File: config.mk
export PLATFORM = asap7
export DESIGN_NAME = n2tmux_rr
export DESIGN_NICKNAME = d
export VERILOG_FILES = /design/src/rtl/n2tmux_rr.sv
export SDC_FILE = /design/constraint.sdc
export NUM_CORES = 1
export LEC_CHECK = 0
export ABC_AREA = 1
export ABC_CLOCK_PERIOD_IN_PS = 1080
export BUFFER_PORTS_ARGS = -buffer_cell BUFx4_ASAP7_75t_R
export CAP_MARGIN = 10
export CORE_MARGIN = 1
export CORE_UTILIZATION = 23
export CORNER = WC
export CTS_CLUSTER_DIAMETER = 25
export DETAILED_ROUTE_END_ITERATION = 12
export MAX_ROUTING_LAYER = M5
export PLACE_DENSITY = 0.55
export SETUP_SLACK_MARGIN = 15.0
export SLEW_MARGIN = 20
export SYNTH_ARGS = -nofsm -noshare
export SYNTH_HDL_FRONTEND = slang
export SYNTH_SLANG_ARGS = --single-unit
File: constraint.sdc
# times in ps, capacitances in fF
create_clock -name clk -period 1080 [get_ports clk]
set_clock_uncertainty 10 [all_clocks]
set_input_delay 108 -clock clk [delete_from_list [all_inputs] [get_ports clk]]
set_output_delay 108 -clock clk [all_outputs]
set_load 1 [all_outputs]
File: src/rtl/n2tmux_rr.sv
// Registered N-channel by W-bit multiplexer with valid/ready handshakes.
// Selects by a fixed index (mode 0) or by round-robin arbitration (mode 1).
module n2tmux_rr #(
  parameter int WIDTH    = 16,
  parameter int CHANNELS = 4,
  localparam int SEL_W   = $clog2(CHANNELS)
) (
  input  logic                      clk,
  input  logic                      rst_n,
  input  logic                      mode,
  input  logic [SEL_W-1:0]          sel,
  input  logic [CHANNELS*WIDTH-1:0] in_data,
  input  logic [CHANNELS-1:0]       in_valid,
  output logic [CHANNELS-1:0]       in_ready,
  output logic [WIDTH-1:0]          out_data,
  output logic [SEL_W-1:0]          out_chan,
  output logic                      out_valid,
  input  logic                      out_ready
);

  logic                load_en;
  logic                accept;
  logic                found;
  logic [CHANNELS-1:0] grant;
  logic [SEL_W-1:0]    grant_idx;
  logic [WIDTH-1:0]    grant_data;
  logic [SEL_W-1:0]    ptr;

  assign load_en  = !out_valid | out_ready;
  assign in_ready = (load_en && rst_n) ? grant : '0;
  assign accept   = |in_ready;

  // Round-robin searches from ptr+1 upward, wrapping, so ptr itself is last.
  always_comb begin
    grant     = '0;
    grant_idx = '0;
    found     = 1'b0;
    if (!mode) begin
      for (int i = 0; i < CHANNELS; i++) begin
        if (int'(sel) == i && in_valid[i]) begin
          grant[i]  = 1'b1;
          grant_idx = SEL_W'(i);
        end
      end
    end else begin
      for (int off = 1; off <= CHANNELS; off++) begin
        for (int i = 0; i < CHANNELS; i++) begin
          if (!found && i == (int'(ptr) + off) % CHANNELS && in_valid[i]) begin
            found     = 1'b1;
            grant[i]  = 1'b1;
            grant_idx = SEL_W'(i);
          end
        end
      end
    end
  end

  always_comb begin
    grant_data = '0;
    for (int i = 0; i < CHANNELS; i++) begin
      if (grant[i]) grant_data = in_data[i*WIDTH +: WIDTH];
    end
  end

  always_ff @(posedge clk or negedge rst_n) begin
    if (!rst_n) begin
      out_data  <= '0;
      out_chan  <= '0;
      out_valid <= 1'b0;
      ptr       <= SEL_W'(CHANNELS - 1);
    end else if (accept) begin
      out_data  <= grant_data;
      out_chan  <= grant_idx;
      out_valid <= 1'b1;
      ptr       <= grant_idx;
    end else if (out_ready) begin
      out_valid <= 1'b0;
    end
  end

endmodule
==> results of run 1 <==
==> layer usage <==
layer | track usage [%] | vias up
M1 | - | 1187
M6 | - | 0
M7 | - | -
M4 | 1.75 | 60
M2 | 12.5 | 1558
M5 | 2.50 | 0
M3 | 9.26 | 144
==> per-stage QoR <==
stage | setup WS (ps) | cell area (sq um)
6_report | 210 | 52.6
4_1_cts | 206 | 52.6
5_1_grt | 162 | 52.6
3_3_place_gp | 221 | 52.1
2_1_floorplan | 364 | 41.2
3_5_place_dp | 212 | 52.1
==> registers in the layout, summed over array words and instances (netlist names) <==
name	count
out_valid	1
ptr	2
out_chan	2
out_data	16
==> worst min-delay path by stage <==
| stage | startpoint | to |
|---|---|---|
| 2_1_floorplan | rst_n | ptr[0] |
| 3_5_place_dp | out_chan[1] | out_chan[1] |
| 5_1_grt | rst_n | out_data[12] |
| 6_report | rst_n | out_data[15] |
| 4_1_cts | rst_n | out_data[15] |
| 3_3_place_gp | out_chan[1] | out_chan[1] |
==> cells by family (layout without fill, tap and decap cells) <==
family | count (synthesis) | after routing
other | 1 | 21
AO/OA/AOI/OAI | 87 | 87
AND/OR/NAND/NOR | 124 | 124
flip-flops | 21 | 21
buffers and inverters | 78 | 167
==> where the power goes <==
group	switching [mW]	internal [mW]	total, mW
clock	0.00556	0.00696	0.0125
combinational	0.0776	0.0567	0.135
sequential	0.00559	0.0277	0.0333
total	0.0888	0.0913	0.181
==> cells in the final DEF, fill, tap and decap left out, drive strengths merged <==
| master | synthesis | routed |
|---|---|---|
| AO21 | 2 | 2 |
| TIEHI | 1 | 21 |
| BUF | 20 | 109 |
| NOR2 | 10 | 10 |
| DFFASRHQN | 21 | 21 |
| NOR3 | 5 | 5 |
| OAI21 | 42 | 42 |
| NAND2 | 50 | 50 |
| NAND3 | 45 | 45 |
| OR3 | 2 | 2 |
| OA211 | 2 | 2 |
| AOI21 | 39 | 39 |
| AND2 | 4 | 4 |
| INV | 58 | 58 |
| AND3 | 8 | 8 |
| OA21 | 2 | 2 |
==> final cells by class <==
type	count	share of cell area [%]
clock buffer	4	0.971
inverter	58	5.08
multi-input combinational	211	51.8
sequential	21	15.1
tap	96	5.33
tie	21	1.75
timing repair buffer	105	19.9
==> run metrics, run 1 <==
status finished clean; Startpoint Class flip-flop; Bufs on Longest Clock Path 2; DR WL/cell 1.86 um; Skew-Pair Late Insertion Delay 76 ps; Synth top area share 19.7%; WP depth 17; Final min period 870 ps; CP Class reg2reg; cell area after synthesis 40.3 sq um; RSZ-0062 raised after global routing no; Non-Filler Instances 516; Initial Util 23.6%; DR top layer M5; area occupied by multi-input gates 27.2 sq um; worst-path cell chain NOR2x2 -> NAND2x2 -> NAND2x2 -> NOR3x2 -> OAI21x1 -> INVx2 -> NOR3x1 -> NAND2x1 -> OAI21x1 -> NAND2x2 -> NAND2x2 -> INVx2 -> AOI21x1 -> NOR2x2 -> BUFx3 -> NAND3x2 -> NAND2x2; number of clock sinks 21; Worst Path Required 1118 ps; WP buf/inv 3; total track usage 6.88%; delay of the slowest cell on the worst path 165 ps; DR vias 2949; register area share after synthesis 19.7%; 1st-pass router iterations 3; slew of the pin with the lowest slew margin 208 ps; vias in the first global route 3029; maxcap violations 0; Worst-path clk slew 36 ps; relative slew slack 35.1%; worst hold margin 29.8 ps; Nets 495; CTS Hold Buffers Added 0; worst hold path class in2async; CTS Root Cell BUFx4; post-synthesis average cell area 0.130 sq um; CP delay by family, top simple AND/OR/NAND/NOR gates; DIE AREA 232 sq um; largest area contributor in the netlist DFFASRHQNx1; post-synthesis compound-gate area fraction 24.9%; DRT Wirelength 958 um; hpwl dp 846 um; overall power 0.181 mW; Final Wtd Congestion 0.612; dominant cells by area after synthesis DFFASRHQNx1, NAND3x1, OAI21x1; Seq cells post-synth 21; IO Port Bufs 96; Reg2Reg Launch Point ptr[1]; Crit-path slowest cell DFFASRHQNx1; YS warnings 1; Area Growth Syn to Fin 30.3%; first-pass GRT wire length 1.55 mm; r2r worst-path depth 17; Worst Path Arrival 908 ps; largest family of logic cells by synthesized area simple AND/OR/NAND/NOR gates; Reg area 7.96 sq um; crit-path max FO 17; I/O pin count 97; DRC 0; Critical Path End out_data[14]; post-synthesis simple-gate area fraction 42.6%; placed cell count 512; post-CTS sizing 0; Worst VDD drop 703 uV; Chip Width 15.2 um; M4 routed WL 74 um; RR Endpoint out_data[14]; TritonCTS clock tree built; most frequent cell after synthesis INVx1; n_diodes 0; pwr/cell area 3440 nW/um^2; htree depth 1; Core ar. 171 sq um; Max Slew Vio Count 0; fmax 1150 MHz; Post-synth ARST share 100%; M3 Wirelength 406 um; die height 15.2 um; largest net degree at the start of global routing 23; Critical Path End Type flip-flop; R2R setup slack 210 ps; DRT iter0 DRCs 32; setup TNS 0 ps; final setup vio count 0; Pleak 544 nW; post-synth cell types 28; layout cell share with drive strength beyond 1 36.2%; final core occ 30.8%; Post-DRT Antenna Nets 0; final hold violations 0; fin crit share 80.5%; total congestion overflow 0; Syn Inst Count 311; Fillers 843; vias per cell 5.72; total CTS buffers 3; origin of the worst setup path ptr[1]; area share of fa/ha/maj cells after synthesis 0%; cell row count 48; top cells by count, synth INVx1, OAI21x1, AOI21x1, NAND2x1, NAND3x1; most used cell, CP NAND2x2; number of post-CTS setup repair buffers 0; post-synthesis xor/xnor area fraction 0%; M2 wire length 405 um; dominant synthesized flop cell DFFASRHQNx1
(Power assumes the default switching activity.)
==> run 2, diff against run 1 <==
--- a/config.mk
+++ b/config.mk
@@ -6,7 +6,7 @@
 export NUM_CORES = 1
 export LEC_CHECK = 0
 export ABC_AREA = 1
-export ABC_CLOCK_PERIOD_IN_PS = 1080
+export ABC_CLOCK_PERIOD_IN_PS = 720
 export BUFFER_PORTS_ARGS = -buffer_cell BUFx4_ASAP7_75t_R
 export CAP_MARGIN = 10
 export CORE_MARGIN = 1
@@ -15,7 +15,7 @@
 export CTS_CLUSTER_DIAMETER = 25
 export DETAILED_ROUTE_END_ITERATION = 12
 export MAX_ROUTING_LAYER = M5
-export PLACE_DENSITY = 0.55
+export PLACE_DENSITY = 0.56
 export SETUP_SLACK_MARGIN = 15.0
 export SLEW_MARGIN = 20
 export SYNTH_ARGS = -nofsm -noshare
==> constraint.sdc (replaced) <==
# times in ps, capacitances in fF
create_clock -name clk -period 720 [get_ports clk]
set_clock_uncertainty 10 [all_clocks]
set_input_delay 72 -clock clk [delete_from_list [all_inputs] [get_ports clk]]
set_output_delay 72 -clock clk [all_outputs]
set_load 1 [all_outputs]
==> run metrics, run 2 (same netlist as run 1, synthesis figures left out) <==
status finished clean; final hold violations 0 (unchanged); Max Slew Vio Count 0 (unchanged); DIE AREA 232 sq um (unchanged); max FFs per register 16 (unchanged); Nets 509 (+2.8%); most flop-heavy register out_data; Design Area, Final 54.4 sq um (+3.6%); Area Growth Syn to Fin 34.9%; Bufs on Longest Clock Path 2 (unchanged); largest registers out_data (16), out_chan (2), ptr (2); DR WL/cell 1.85 um (-0.20%); Skew-Pair Late Insertion Delay 75 ps (about the same); Non-Filler Instances 530 (+2.7%); pwr/cell area 5190 nW/um^2 (+51%); crit-path max FO 5 (-12); CTS Root Cell BUFx4; vias in the first global route 2992 (-1.2%); most common cell after layout, fill and taps aside BUFx4; r2r worst-path depth 17 (unchanged); I/O pin count 97 (unchanged); Post-DRT Antenna Nets 0 (unchanged); Critical Path End Type output pin; Final min period 694 ps; Initial Util 23.6% (unchanged); RSZ-0062 raised after global routing yes; Worst-path clk slew 34 ps (-2 ps); first-pass GRT wire length 1.55 mm (about the same); most frequent cells in the layout BUFx4, INVx1, OAI21x1, AOI21x1, NAND2x1; Final Wtd Congestion 0.607 (-0.70%); IO Port Bufs 96 (unchanged); fmax 1440 MHz; hpwl dp 849 um (+0.31%); maxcap violations 0 (unchanged); Worst VDD drop 1240 uV (+76%); worst hold margin 14.7 ps (-15.2 ps); total track usage 6.92% (+0.043 points); DRC 0 (unchanged); total CTS buffers 3 (unchanged); total congestion overflow 0 (unchanged); Core ar. 171 sq um (unchanged); Reg2Reg Launch Point ptr[0]; Startpoint Class flip-flop; 1st-pass router iterations 3 (unchanged); vias per cell 5.75 (+0.63%); placed cell count 516 (+0.78%); number of clock sinks 21 (unchanged); TritonCTS clock tree built; largest net degree at the start of global routing 23 (unchanged); dpl cell area 52.5 sq um (+0.90%); layout cell share with drive strength beyond 1 40.1% (+3.9 points); Chip Width 15.2 um (unchanged); Worst Path Arrival 612 ps (-295 ps); htree depth 1 (unchanged); worst hold path class in2async; Worst Path Required 638 ps (-480 ps); n_diodes 0 (unchanged); Pleak 578 nW (+6.2%); overall power 0.282 mW (+56%); cell row count 48 (unchanged); DRT iter0 DRCs 12 (-63%); final setup vio count 0 (unchanged); die height 15.2 um (unchanged); DR vias 3048 (+3.4%); slew of the pin with the lowest slew margin 153 ps (-54.9 ps); CP Class reg2out; DRT Wirelength 982 um (+2.5%); relative slew slack 52.2% (+17 points); origin of the worst setup path ptr[0]; setup TNS 0 ps (unchanged); fin crit share 96.4%
run 2: area by class of cell:
cell class,instances,area [sq um]
Timing Repair Buffer,119,11.9
Sequential cell,21,7.96
Inverter,58,2.71
Tie cell,21,0.919
Clock buffer,4,0.379
Tap cell,96,2.80
Multi-Input combinational cell,211,27.8
Fill cell,836,116
run 2: per-layer routing:
metal / GRT usage (%) / routed length [um] / up-vias / part of all wire (%)
M7: - / 0 / - / 0
M6: - / 0 / 0 / 0
M4: 1.13 / 64 / 66 / 6.5
M3: 9.70 / 436 / 161 / 44
M2: 12.7 / 411 / 1607 / 42
M5: 2.63 / 70 / 0 / 7.1
M1: - / - / 1214 / -
run 2: timing repair:
item                                    4_1_cts  5_1_grt
hold buffers                                  1        0
pin swaps                                     1       10
gates resized for setup                       3       12
gates cloned                                  0        1
endpoints found under the setup margin       12       17
setup buffers                                 4        4
hold endpoints to repair                     19        0
run 2: through the flow:
stage	utilization [%]	setup WS (ps)
after floorplan	-	40.2
after global placement	30.8	18.3
after detailed placement	30.8	10.6
after CTS	31.3	19.2
after global routing	31.9	-1.72
final	31.9	25.6
run 2: where the power goes:
group          switching (mW)  leakage (nW)  internal (mW)  total (mW)
logic                   0.126           526         0.0952       0.222
registers             0.00385          45.9         0.0415      0.0454
clock network         0.00824          5.89        0.00695      0.0152
run 2: critical path: stages (launching register included):
cell,delay (ps)
DFFASRHQNx1,105
BUFx6f,47
NOR2x2,25
NAND2x2,25
NAND2x2,24
NOR2x2,26
NAND3x2,31
NOR2x2,22
BUFx2,33
NAND2x1,21
NOR2x1,20
OR3x1,52
OAI21x1,26
AOI21x1,28
BUFx4,49
run 2: final timing paths:
| path | endpoint | slack (ps) |
|---|---|---|
| worst max-delay path | in_ready[2] | 26 |
| max in group asynchronous | ptr[1] | 627 |
| worst min register to register | out_chan[1] | 75 |
| worst max register to register | out_data[15] | 46 |
| min in group clk | out_valid | 26 |
| worst min-delay path | out_data[5] | 15 |
==> run 3, diff against run 2 <==
--- a/config.mk
+++ b/config.mk
@@ -8,14 +8,14 @@
 export ABC_AREA = 1
 export ABC_CLOCK_PERIOD_IN_PS = 720
 export BUFFER_PORTS_ARGS = -buffer_cell BUFx4_ASAP7_75t_R
-export CAP_MARGIN = 10
 export CORE_MARGIN = 1
-export CORE_UTILIZATION = 23
+export CORE_UTILIZATION = 48
 export CORNER = WC
 export CTS_CLUSTER_DIAMETER = 25
 export DETAILED_ROUTE_END_ITERATION = 12
+export GPL_ROUTABILITY_DRIVEN = 1
 export MAX_ROUTING_LAYER = M5
-export PLACE_DENSITY = 0.56
+export PLACE_DENSITY = 0.9
 export SETUP_SLACK_MARGIN = 15.0
 export SLEW_MARGIN = 20
 export SYNTH_ARGS = -nofsm -noshare
==> run metrics, run 3 (same netlist as run 1, synthesis figures left out) <==
Worst-path clk slew 60 ps (+25 ps); number of clock sinks 21 (unchanged); layout cell share with drive strength beyond 1 40.0% (-0.092 points); 1st-pass router iterations 2 (-1); Chip Width 11.2 um (-27%); RSZ-0062 raised after global routing yes; DRC 0 (unchanged); status finished clean; htree depth 1 (unchanged); final core occ 65.8% (+34 points); Area Growth Syn to Fin 32.6%; placed cell count 487 (-5.6%); Critical Path End Type output pin; largest net degree at the start of global routing 23 (unchanged); die height 11.2 um (-27%); DR vias 3136 (+2.9%); Initial Util 49.6% (+26 points); Crit-path slowest cell DFFASRHQNx1; most common cell after layout, fill and taps aside BUFx4; fmax 1460 MHz (+1.3%); largest registers out_data (16), out_chan (2), ptr (2); DIE AREA 125 sq um (-46%); cell row count 33 (-31%); Worst Path Arrival 603 ps (-9 ps); DRT iter0 DRCs 109 (+97); TritonCTS clock tree built; n_diodes 0 (unchanged); final setup vio count 0 (unchanged); CP Class reg2out; maxcap violations 0 (unchanged); pwr/cell area 5300 nW/um^2 (+2.3%); max FFs per register 16 (unchanged); Final Wtd Congestion 0.581 (-4.4%); most used cell, CP NOR2x2; final hold violations 0 (unchanged); Pleak 576 nW (-0.35%); setup TNS 0 ps (unchanged); vias in the first global route 3033 (+1.4%); Non-Filler Instances 501 (-5.5%); worst-path cell chain BUFx6f -> NOR2x2 -> NAND2x2 -> NAND2x2 -> NOR2x2 -> NAND3x2 -> NOR2x2 -> BUFx3 -> NAND2x1 -> OA21x2 -> OAI21x1 -> AOI21x1 -> NOR2x1 -> BUFx4; Startpoint Class flip-flop; Core ar. 81.3 sq um (-52%); delay of the slowest cell on the worst path 106 ps (+2 ps); Worst Path Required 638 ps (about the same); I/O pin count 97 (unchanged); Post-DRT Antenna Nets 0 (unchanged); fin crit share 95.2% (-1.2 points); total CTS buffers 3 (unchanged); relative slew slack 51.0% (-1.2 points); Bufs on Longest Clock Path 2 (unchanged); Skew-Pair Late Insertion Delay 75 ps (about the same); total congestion overflow 0 (unchanged); CTS Root Cell BUFx2; WP buf/inv 3 (unchanged); total track usage 11.4% (+4.5 points); Final min period 685 ps (-9.00 ps); vias per cell 6.26 (+8.8%); most flop-heavy register out_data; hpwl dp 747 um (-12%); Nets 510 (+0.20%); DR WL/cell 1.78 um (-3.7%); IO Port Bufs 96 (unchanged); Max Slew Vio Count 0 (unchanged); worst hold path class in2async; crit-path max FO 5 (unchanged); most frequent cells in the layout BUFx4, INVx1, OAI21x1, AOI21x1; CP delay by family, top simple AND/OR/NAND/NOR gates; Worst VDD drop 1660 uV (+35%); slew of the pin with the lowest slew margin 157 ps (+3.89 ps); first-pass GRT wire length 1.42 mm (-8.7%); DRT Wirelength 894 um (-9.0%)
run 3: changes by cell type in the layout (fill, tap and decap cells not counted), sizes merged:
cell,change
BUF,+1
run 3: worst register-to-register path: stages (launching register included):
cell         delay (ps)
DFFASRHQNx1         106
BUFx6f               43
NOR2x2               27
NAND2x2              25
NAND2x2              24
NOR2x2               26
NAND3x2              32
NOR2x2               24
NAND3x1              35
NOR3x1               34
NAND3x1              34
AOI21x1              25
OAI21x1              35
BUFx3                38
BUFx4                74
NAND3x1              33
NAND2x1              26
run 3: report_power, final:
part | internal, mW | switching [mW]
Combinational | 0.0952 | 0.126
Sequential | 0.0414 | 0.00399
Clock | 0.00792 | 0.00861
run 3: final timing paths:
kind | from | endpoint | slack (ps) | depth (start not counted)
worst min register to register | out_chan[1] | out_chan[1] | 76 | 1
min in group clk | out_ready | out_valid | 19 | 3
worst max-delay path | ptr[0] | in_ready[1] | 35 | 14
worst min-delay path | rst_n | out_data[4] | 11 | 2
worst max register to register | ptr[0] | out_data[8] | 38 | 16
max in group asynchronous | rst_n | ptr[1] | 630 | 2
run 3: repair_timing:
| item | 4_1_cts | 5_1_grt |
|---|---|---|
| hold endpoints to repair | 19 | 0 |
| resized for setup | 0 | 14 |
| hold buffers | 1 | 0 |
| pin swaps | 1 | 13 |
| setup buffers | 3 | 6 |
| endpoints found under the setup margin | 21 | 18 |
run 3: layout make-up:
type	count	area [sq um]
inverter	58	2.68
clock buffer	4	0.423
timing repair buffer	120	11.9
multi-input combinational	211	27.7
tie	21	0.919
fill	408	27.8
tap	66	1.92
sequential	21	7.96
run 3: per-stage QoR:
step,hold WS (ps),instance area (sq um),total power [mW],setup slack [ps]
after CTS,14.0,52.4,0.274,16.1
after global placement,77.4,51.6,0.253,16.2
after detailed placement,77.8,51.6,0.256,8.53
final,10.6,53.5,0.284,34.6
after global routing,10.8,53.5,0.296,10.6
after floorplan,19.2,41.2,0.219,40.2
run 3: per-layer routing:
layer | up-vias | global-route usage [%] | wire length [um]
M1 | 1216 | - | -
M2 | 1654 | 20.4 | 320
M7 | - | - | 0
M3 | 208 | 16.4 | 428
M5 | 0 | 4.35 | 57
M4 | 58 | 1.92 | 88
M6 | 0 | - | 0
